$ cat src/rtl/instruction_loader.sv
// Receives a byte stream, assembles big-endian 32-bit instructions and writes
// them to instruction memory until HALT_WORD is seen or the memory is full.
module instruction_loader #(
  parameter int          PC_SIZE   = 32,
  parameter int          MEM_DEPTH = 64,
  parameter logic [31:0] HALT_WORD = 32'hFFFF_FFFF,
  localparam int         CNT_W     = $clog2(MEM_DEPTH) + 1
) (
  input  logic               i_clk,
  input  logic               i_reset,
  input  logic               i_start,
  input  logic               i_abort,
  input  logic [7:0]         i_rx_data,
  input  logic               i_rx_valid,
  output logic               o_wr_en,
  output logic [PC_SIZE-1:0] o_wr_addr,
  output logic [31:0]        o_wr_data,
  output logic               o_clear_pc,
  output logic               o_done,
  output logic               o_error,
  output logic [CNT_W-1:0]   o_word_count
);

  typedef enum logic [2:0] {
    IDLE    = 3'd0,
    RECEIVE = 3'd1,
    WRITE   = 3'd2,
    DONE    = 3'd3,
    ERROR   = 3'd4
  } state_t;

  localparam logic [CNT_W-1:0] LAST_IDX = CNT_W'(MEM_DEPTH - 1);
  localparam logic [CNT_W-1:0] FULL_CNT = CNT_W'(MEM_DEPTH);

  state_t             state_q;
  logic [1:0]         byte_cnt_q;
  logic [31:0]        asm_q;
  logic               wr_en_q;
  logic [PC_SIZE-1:0] wr_addr_q;
  logic [31:0]        wr_data_q;
  logic               clear_pc_q;
  logic               done_q;
  logic               error_q;
  logic [CNT_W-1:0]   word_count_q;

  logic [31:0]        asm_d;
  logic [CNT_W-1:0]   word_count_d;

  assign asm_d        = {asm_q[23:0], i_rx_data};
  assign word_count_d = word_count_q + CNT_W'(1);

  always_ff @(posedge i_clk or posedge i_reset) begin
    if (i_reset) begin
      state_q      <= IDLE;
      byte_cnt_q   <= '0;
      asm_q        <= '0;
      wr_en_q      <= 1'b0;
      wr_addr_q    <= '0;
      wr_data_q    <= '0;
      clear_pc_q   <= 1'b0;
      done_q       <= 1'b0;
      error_q      <= 1'b0;
      word_count_q <= '0;
    end else if (i_abort) begin
      // Abort behaves like a synchronous reset so a pending write never issues.
      state_q      <= IDLE;
      byte_cnt_q   <= '0;
      asm_q        <= '0;
      wr_en_q      <= 1'b0;
      wr_addr_q    <= '0;
      wr_data_q    <= '0;
      clear_pc_q   <= 1'b0;
      done_q       <= 1'b0;
      error_q      <= 1'b0;
      word_count_q <= '0;
    end else begin
      case (state_q)
        IDLE, DONE, ERROR: begin
          if (i_start) begin
            state_q      <= RECEIVE;
            byte_cnt_q   <= '0;
            asm_q        <= '0;
            wr_addr_q    <= '0;
            word_count_q <= '0;
            clear_pc_q   <= 1'b1;
            done_q       <= 1'b0;
            error_q      <= 1'b0;
          end
        end

        RECEIVE: begin
          if (i_rx_valid) begin
            asm_q      <= asm_d;
            byte_cnt_q <= byte_cnt_q + 2'd1;
            if (byte_cnt_q == 2'd3) begin
              state_q   <= WRITE;
              wr_en_q   <= 1'b1;
              wr_data_q <= asm_d;
            end
          end
        end

        WRITE: begin
          wr_en_q      <= 1'b0;
          word_count_q <= word_count_d;
          // Address saturates at the last word so it never points past memory.
          if (word_count_q != LAST_IDX) begin
            wr_addr_q <= wr_addr_q + PC_SIZE'(4);
          end
          if (wr_data_q == HALT_WORD) begin
            state_q    <= DONE;
            clear_pc_q <= 1'b0;
            done_q     <= 1'b1;
          end else if (word_count_d == FULL_CNT) begin
            state_q    <= ERROR;
            clear_pc_q <= 1'b0;
            error_q    <= 1'b1;
          end else begin
            state_q <= RECEIVE;
            // A byte arriving now is the first byte of the next word.
            if (i_rx_valid) begin
              asm_q      <= asm_d;
              byte_cnt_q <= byte_cnt_q + 2'd1;
            end
          end
        end

        default: begin
          state_q    <= IDLE;
          wr_en_q    <= 1'b0;
          clear_pc_q <= 1'b0;
          done_q     <= 1'b0;
          error_q    <= 1'b0;
        end
      endcase
    end
  end

  assign o_wr_en      = wr_en_q;
  assign o_wr_addr    = wr_addr_q;
  assign o_wr_data    = wr_data_q;
  assign o_clear_pc   = clear_pc_q;
  assign o_done       = done_q;
  assign o_error      = error_q;
  assign o_word_count = word_count_q;

endmodule

$ cat config.mk
export PLATFORM = asap7
export DESIGN_NAME = instruction_loader
export DESIGN_NICKNAME = d
export VERILOG_FILES = /design/src/rtl/instruction_loader.sv
export SDC_FILE = /design/constraint.sdc
export NUM_CORES = 1
export LEC_CHECK = 0
export ABC_AREA = 1
export ABC_CLOCK_PERIOD_IN_PS = 480
export BUFFER_PORTS_ARGS = -buffer_cell BUFx3_ASAP7_75t_R
export CORE_MARGIN = 0.75
export CORE_UTILIZATION = 25
export CORNER = TC
export DETAILED_ROUTE_END_ITERATION = 12
export GPL_TIMING_DRIVEN = 0
export RECOVER_POWER = 50
export SLEW_MARGIN = 10
export SYNTH_ARGS = -nofsm -noshare
export SYNTH_HDL_FRONTEND = slang
export SYNTH_SLANG_ARGS = --single-unit
$ cat constraint.sdc
# times in ps, capacitances in fF
create_clock -name i_clk -period 480 [get_ports i_clk]
set_input_delay 96 -clock i_clk [delete_from_list [all_inputs] [get_ports i_clk]]
set_output_delay 96 -clock i_clk [all_outputs]
set_load 10 [all_outputs]
==> out/results.txt, run 1 <==
Average cell area after synthesis: 0.142 um2
PnR Total Power: 0.689 mW
CP max stage cell: DFFASRHQNx1
Wirelength per Cell: 1.95 um
Die W: 21.4 um
ANT cells: 0
Drt pass-1 iters: 3
Antenna Violating Nets Remaining: 0
Uppermost layer routed: M5
Initial core utilization: 0.253
Clk root buf: BUFx4
Setup tns final: 0 ps
Area post-placement: 116 um2
Fin crit period: 383 ps
R2r startpoint: state_q[0]$_DFFE_PP0P_
FF/Latch Area: 38.7 um2
Worst hold path type: in2async
Post-route non-filler standard cell count: 1047
Global-route wire length before repair: 3.21 mm
Worst Setup SP: state_q[0]$_DFFE_PP0P_
Fillers: 1797
#FFs+latches synth: 102
RSZ-0062 raised after global routing: no
Post-synth top area share: 0.390
Pwr dens: 5870 nW/um2
Synth Instances: 696
Synth cell types: 41
Crit share post-route: 0.797
Worst-Skew Late Latency: 73 ps
Vias: 6426
DRC Markers: 0
CP cell instances: INVx1 -> NOR2x2 -> INVx1 -> NAND3x2 -> NOR2x1 -> NOR2x1 -> NAND2x2 -> INVx4 -> BUFx12f -> OAI21x1
Maximum clock insertion buffer count: 2
Post-route cell area: 117 um2
Worst Setup End Kind: register
Number of global-route vias before repair: 5854
Worst Path Required: 533 ps
Max-slew headroom: 0.252
M4 wire len: 143 um
DRT Wirelength: 2.04 mm
# rows: 73
Clock Skew: 5.93 ps
Pin count of the biggest net entering global routing: 52
Seq/Total Area, Yosys: 0.390
CTS-repair resized insts: 0
Synth warn: 1
Layout area overhead: 18.4%
Reg-to-reg slack, setup: 97 ps
CP Class: reg2reg
Post-synth top cells: INVx1 (111), DFFASRHQNx1 (102), AND3x1 (69)
Num CTS Buffers: 9
Register-to-Register Path Depth: 10
Count of buffers from port buffering: 85
Placed wire-length estimate: 1.59 mm
Fmax: 2610 MHz
Ranking of synthesized cells by area: DFFASRHQNx1 (39%), OAI21x1 (6.9%), NAND3x2 (6.8%)
Chip height: 21.4 um
Clk slew on worst S/H paths: 32 ps
Post-CTS setup buffer count: 0
Routability cong.: 0.552
WL M3: 1.02 mm
Multi-input gate area: 50.1 um2
Ys flop type: DFFASRHQNx1
Nets: 909
Mapped Area: 99.1 um2
Most common cell in the netlist: INVx1
Status: completed
Area of the core: 392 um2
I/O pins: 88
Hold Buf Count CTS: 0
Crit path largest cell delay: 82 ps
Wl on M2: 827 um
Share of cells above drive strength 1: 0.262
Global Route Usage Sum: 0.0562
WP data arrival: 435 ps
Slew Limit Fails: 0
Reg2Reg Capture Point: o_wr_addr[22]$_DFFE_PP0P_
Max Cap Violations: 0
Static leakage: 91.8 nW
Via-to-Cell Ratio: 6.14
Slew @ Worst Pin: 240 ps
CTS tree: built
Async SR Flop Fraction: 1.00
Critical Path Source Type: register
Clk sinks: 102
Die area: 458 um2
Hold Violations, Final: 0
Worst VDD drop: 2.03 mV
Drt first-iter violations: 89
Largest area contributor in the netlist: DFFASRHQNx1
Final Setup Violations: 0
Crit-path max FO: 10
Overflow after GRT: 0
H-tree levels: 3
Dpl cells: 1031
## where the power goes
part	total [mW]	switching, mW	internal, mW
sequential	0.187	0.0118	0.175
clock	0.147	0.0973	0.0497
combinational	0.355	0.237	0.117
total	0.689	0.347	0.342
## how the worst max path moves through the flow
stage | endpoint | slack (ps) | cells after the start
global placement | o_wr_data[3]$_DFFE_PP0P_ | -3 | 2
finish | o_wr_addr[22]$_DFFE_PP0P_ | 97 | 10
CTS | o_wr_addr[22]$_DFFE_PP0P_ | 147 | 10
detailed placement | asm_q[11]$_DFFE_PP0P_ | 125 | 10
floorplan | asm_q[0]$_DFFE_PP0P_ | 113 | 1
global route | o_wr_addr[23]$_DFFE_PP0P_ | 80 | 10
## cell usage in the layout, fill, tap and decap left out, drive strengths merged, types with 13 or more instances in the layout
cell         n
OAI22       13
NOR2        69
INV        124
DFFASRHQN  102
AO21        43
NAND2       84
BUF        136
TIEHI      102
OAI21       59
NAND3       37
AND3        70
## metrics by stage
step / hold WS (ps) / util / worst slack [ps]
final: 32.6 / 0.300 / 97.4
after global placement: 58.7 / 0.294 / -3.18
after detailed placement: 59.2 / 0.297 / 125
after global routing: 29.0 / 0.300 / 80.0
after CTS: 17.6 / 0.302 / 147
after floorplan: 56.0 / - / 113
## kinds of logic (layout without fill, tap and decap cells)
family	Yosys count	in the layout	synth area share
AOI/OAI and AO/OA	136	136	0.151
xor gates and xnor gates	13	13	0.0210
buffers and inverters	159	262	0.102
DFF	102	102	0.390
other	2	104	0.000883
and+or+nand+nor	284	284	0.334
## layout make-up
cell class,count,share of cell area
tie,104,0.0388
inverter,120,0.0466
buffer,39,0.0394
multi-input combinational,433,0.427
timing repair buffer,87,0.0644
clock buffer,10,0.00932
clock inverter,6,0.00919
tap,146,0.0363
sequential,102,0.330
## worst max-delay path: cells and delay by family (launching register included)
family	cells	cell delay, ps
AND/OR/NAND/NOR	5	138
AO/OA/AOI/OAI	1	13
buffers and inverters	4	122
flip-flops	1	82
## registers in the layout, indices dropped and copies added, names as in the netlist
signal,count
o_done,1
o_clear_pc,1
byte_cnt_q,2
o_wr_en,1
state_q,3
o_wr_addr,30
o_error,1
asm_q,24
o_word_count,7
o_wr_data,32
## routing by layer
layer | vias up | global-route usage
M5 | 0 | 0.0118
M7 | - | 0
M2 | 3621 | 0.130
M6 | 0 | 0
M3 | 271 | 0.112
M4 | 50 | 0.0205
M1 | 2484 | -
Note: power is estimated with default switching activity, not from simulation.
==> inputs of run 2 (changes only) <==
Settings changed: ABC_CLOCK_PERIOD_IN_PS 480 to 380.
Clock period 480 ps to 380 ps, I/O delays scaled along.
==> out/results.txt, run 2 (synthesis results as in run 1) <==
Status: completed
Share of cells above drive strength 1: 0.267
Pwr dens: 7450 nW/um2
DRC Markers: 0
Clk sinks: 102
Layout area overhead: 18.2%
Critical Path Source Type: register
FF/Latch Area: 38.7 um2
Worst slack, placed: 44.9 ps
Final Setup Violations: 0
ANT cells: 0
Net Sw Frac: 0.505
I/O pins: 88
Die W: 21.4 um
Crit-path max FO: 10
DRT Wirelength: 2.05 mm
Fmax: 2880 MHz
Initial core utilization: 0.253
Global Route Usage Sum: 0.0562
Pin count of the biggest net entering global routing: 52
Antenna Violating Nets Remaining: 0
Commonest non-fill, non-tap cell in the layout: INVx1
Clock Power Share: 0.213
Hold Buf Count CTS: 1
Overflow after GRT: 0
Most frequent cells in the layout: INVx1 (111), DFFASRHQNx1 (102), TIEHIx1 (102)
Max reg flops: 32
Drt pass-1 iters: 3
Clock Skew: 6.01 ps
Drt first-iter violations: 117
Critical path buffers and inverters: 4
Clk root buf: BUFx4
Crit share post-route: 0.914
Gate power share: 0.515
Worst Setup End Kind: register
Static leakage: 90.2 nW
Clk slew on worst S/H paths: 33 ps
Max-slew headroom: 0.250
Routability cong.: 0.552
Final hold slack: 29.1 ps
RSZ-0062 raised after global routing: no
Die area: 458 um2
Sequential share of power: 0.272
Wirelength per Cell: 1.95 um
Max Cap Violations: 0
Via-to-Cell Ratio: 6.13
Multi-input gate area: 50.1 um2
CTS-repair resized insts: 0
# rows: 73
Worst setup margin: 32.5 ps
Worst VDD drop: 2.58 mV
Crit path largest cell delay: 90 ps
Num CTS Buffers: 9
Pint: 0.432 mW
Worst hold path type: in2async
CTS tree: built
Worst-Skew Late Latency: 73 ps
Slew @ Worst Pin: 240 ps
Global-route wire length before repair: 3.21 mm
Post-CTS setup buffer count: 0
CP cell instances: INVx4 -> NOR2x2 -> INVx2 -> NAND3x2 -> NOR2x2 -> NOR2x1 -> NAND2x2 -> INVx4 -> BUFx12f -> OAI21x1
Cell family contributing the most delay on the critical path: simple AND/OR/NAND/NOR gates
CP max stage cell: DFFASRHQNx1
WP data arrival: 400 ps
Fillers: 1801
Area of the core: 392 um2
Number of global-route vias before repair: 5857
Worst Path Required: 433 ps
Chip height: 21.4 um
CP Class: reg2reg
Vias: 6424
Switching power: 0.440 mW
Placed wire-length estimate: 1.59 mm
Fin crit period: 348 ps
Slew Limit Fails: 0
Maximum clock insertion buffer count: 2
Count of buffers from port buffering: 85
Nets: 910
H-tree levels: 3
Hold Violations, Final: 0
-- run 2: cell type report --
type,instances,share of cell area
tie cells,104,0.0388
clock buffers,10,0.00934
inverters,120,0.0472
plain buffers,39,0.0393
repair buffers,88,0.0616
multi-input cells,433,0.428
well taps,146,0.0364
clock inverters,6,0.00921
flip-flops and latches,102,0.330
-- run 2: power by group through the flow --
| stage | registers, mW | logic (mW) | clock network, mW |
|---|---|---|---|
| 2_1_floorplan | 0.243 | 0.399 | 0 |
| 6_report | 0.237 | 0.449 | 0.186 |
| 5_1_grt | 0.238 | 0.471 | 0.202 |
| 3_5_place_dp | 0.244 | 0.458 | 0 |
| 3_3_place_gp | 0.244 | 0.454 | 0 |
| 4_1_cts | 0.237 | 0.460 | 0.192 |
-- run 2: through the flow --
| step | TNS (ps) | utilization | area (um2) | power (mW) | instances |
|---|---|---|---|---|---|
| finish | 0 | 0.299 | 117 | 0.872 | 1048 |
| global placement | -7945 | 0.294 | 115 | 0.698 | 1029 |
| floorplan | 0 | - | 104 | 0.642 | 798 |
| CTS | 0 | 0.302 | 118 | 0.888 | 1048 |
| global route | 0 | 0.299 | 117 | 0.911 | 1048 |
| detailed placement | 0 | 0.297 | 116 | 0.703 | 1031 |
-- run 2: final timing paths --
path                                         from                   endpoint  slack, ps  cells after the start
setup / recovery           state_q[0]$_DFFE_PP0P_  o_wr_addr[22]$_DFFE_PP0P_         32                     10
hold / removal                            i_reset      asm_q[21]$_DFFE_PP0P_         29                      3
setup reg to reg           state_q[0]$_DFFE_PP0P_  o_wr_addr[22]$_DFFE_PP0P_         32                     10
hold reg to reg               o_error$_DFFE_PP0P_        o_error$_DFFE_PP0P_         57                      1
max in group asynchronous                 i_reset   o_wr_data[4]$_DFFE_PP0P_        201                      4
min in group i_clk                   i_rx_data[6]   o_wr_data[6]$_DFFE_PP0P_         31                      3
-- run 2: per-layer routing --
metal | track usage | vias to the layer above | routed length, um
M1 | - | 2486 | -
M2 | 0.130 | 3615 | 830
M3 | 0.112 | 276 | 1020
M4 | 0.0206 | 47 | 145
M5 | 0.0117 | 0 | 49
M6 | 0 | 0 | 0
M7 | 0 | - | 0
-- run 2: worst reg2reg max path, stage by stage, from the launching register on --
cell and delay (ps):
DFFASRHQNx1 90, INVx4 25, NOR2x2 21, INVx2 15, NAND3x2 17, NOR2x2 18
NOR2x1 30, NAND2x2 39, INVx4 28, BUFx12f 31, OAI21x1 15
==> inputs of run 3 (changes only) <==
==> constraint.sdc (replaced) <==
# times in ps, capacitances in fF
create_clock -name i_clk -period 380 [get_ports i_clk]
set_input_delay 19 -clock i_clk [delete_from_list [all_inputs] [get_ports i_clk]]
set_output_delay 19 -clock i_clk [all_outputs]
set_load 10 [all_outputs]
==> out/results.txt, run 3 (synthesis results as in run 1) <==
Status: completed
Hold Violations, Final: 0
Fin crit period: 334 ps
WL M3: 1.04 mm
Nets: 938
Static leakage: 91.9 nW
Via-to-Cell Ratio: 6.10
RSZ-0062 raised after global routing: no
Share of cells above drive strength 1: 0.290
Final Setup Violations: 0
Global-route wire length before repair: 3.25 mm
Clk root buf: BUFx4
I/O pins: 88
Global Route Usage Sum: 0.0567
Clk slew on worst S/H paths: 33 ps
Chip height: 21.4 um
PnR Total Power: 0.878 mW
Switching power: 0.442 mW
DRT Wirelength: 2.07 mm
Wirelength per Cell: 1.92 um
Die area: 458 um2
Clk sinks: 102
Most frequent cells in the layout: INVx1 (111), DFFASRHQNx1 (102), TIEHIx1 (102)
Worst hold path type: in2reg
Max-slew headroom: 0.256
CTS-repair resized insts: 0
Die W: 21.4 um
Drt first-iter violations: 114
DRC Markers: 0
Critical Path Source Type: register
Post-route cell area: 119 um2
Clock Skew: 6.02 ps
Slew Limit Fails: 0
Pin count of the biggest net entering global routing: 52
Worst VDD drop: 2.58 mV
Gate power share: 0.518
Count of buffers from port buffering: 85
Area of the core: 392 um2
Routability cong.: 0.552
Wl on M2: 833 um
Final core utilization: 0.304
Hold wc startpoint: i_rx_data[2]
Crit-path max FO: 10
Pint: 0.436 mW
CTS tree: built
Placed wire-length estimate: 1.59 mm
Antenna Violating Nets Remaining: 0
Num CTS Buffers: 9
Worst-Skew Late Latency: 73 ps
# rows: 73
WP data arrival: 387 ps
Commonest non-fill, non-tap cell in the layout: INVx1
Overflow after GRT: 0
Fmax: 2990 MHz
Worst Setup SP: state_q[0]$_DFFE_PP0P_
Vias: 6562
Pwr dens: 7370 nW/um2
Clock Power Share: 0.212
Dpl cells: 1031
Max reg flops: 32
Initial core utilization: 0.253
Crit share post-route: 0.879
Sequential share of power: 0.270
Post-route non-filler standard cell count: 1076
Layout area overhead: 20.2%
Max Cap Violations: 0
H-tree levels: 3
Number of global-route vias before repair: 5932
Net Sw Frac: 0.503
Worst Path Required: 433 ps
R2r startpoint: state_q[0]$_DFFE_PP0P_
Maximum clock insertion buffer count: 2
ANT cells: 0
M4 wire len: 145 um
Slew @ Worst Pin: 238 ps
Drt pass-1 iters: 3
CP Class: reg2reg
Area post-placement: 116 um2
Fillers: 1800
Worst Setup End Kind: register
## run 3: path summary, 6_finish.rpt
check / endpoint / slack [ps] / cells past startpoint
worst max-delay path: o_wr_addr[22]$_DFFE_PP0P_ / 46 / 10
worst min-delay path: o_wr_data[2]$_DFFE_PP0P_ / 9 / 5
worst max register to register: o_wr_addr[22]$_DFFE_PP0P_ / 46 / 10
worst min register to register: o_error$_DFFE_PP0P_ / 57 / 1
max in group asynchronous: o_wr_data[4]$_DFFE_PP0P_ / 256 / 6
min in group asynchronous: asm_q[21]$_DFFE_PP0P_ / 22 / 6
## run 3: layout make-up
| cell class | count | area [um2] | area share |
|---|---|---|---|
| Multi-Input combinational cell | 433 | 50.2 | 0.421 |
| Sequential cell | 102 | 38.7 | 0.325 |
| Timing Repair Buffer | 116 | 9.16 | 0.0769 |
| Inverter | 120 | 5.53 | 0.0464 |
| Buffer | 39 | 4.62 | 0.0388 |
| Tie cell | 104 | 4.55 | 0.0382 |
| Tap cell | 146 | 4.26 | 0.0357 |
| Clock buffer | 10 | 1.09 | 0.00918 |
| Clock inverter | 6 | 1.08 | 0.00906 |
## run 3: stage by stage
step                      hold WS [ps]  setup TNS (ps)  setup WS [ps]
final                             8.64               0           45.8
after global routing             0.598               0           34.2
after CTS                        0.356               0           46.5
after detailed placement          26.1               0           46.7
after global placement            57.0           -2131          -26.2
after floorplan                   38.6               0           75.6
## run 3: layer usage
layer  global-route usage  share of wire
M2                  0.133           0.40
M3                  0.114           0.50
M4                 0.0194          0.070
M5                 0.0111          0.022
M6                      0              0
M7                      0              0
## run 3: power groups by stage
stage	clock network, mW	logic [mW]	registers, mW
3_3_place_gp	0	0.454	0.244
3_5_place_dp	0	0.458	0.244
4_1_cts	0.192	0.463	0.237
6_report	0.186	0.455	0.237
5_1_grt	0.202	0.477	0.238
2_1_floorplan	0	0.399	0.243
## run 3: what timing repair did
item	CTS	global route
setup buffers	0	0
endpoints found under the hold margin	124	12
hold buffers	23	6
## run 3: critical path: stages (launching register included)
cell	delay, ps
DFFASRHQNx1	90
INVx4	24
NOR2x2	20
INVx2	15
NAND3x2	17
NOR2x2	19
NOR2x2	22
NAND2x2	32
INVx4	26
BUFx12f	28
OAI21x1	13
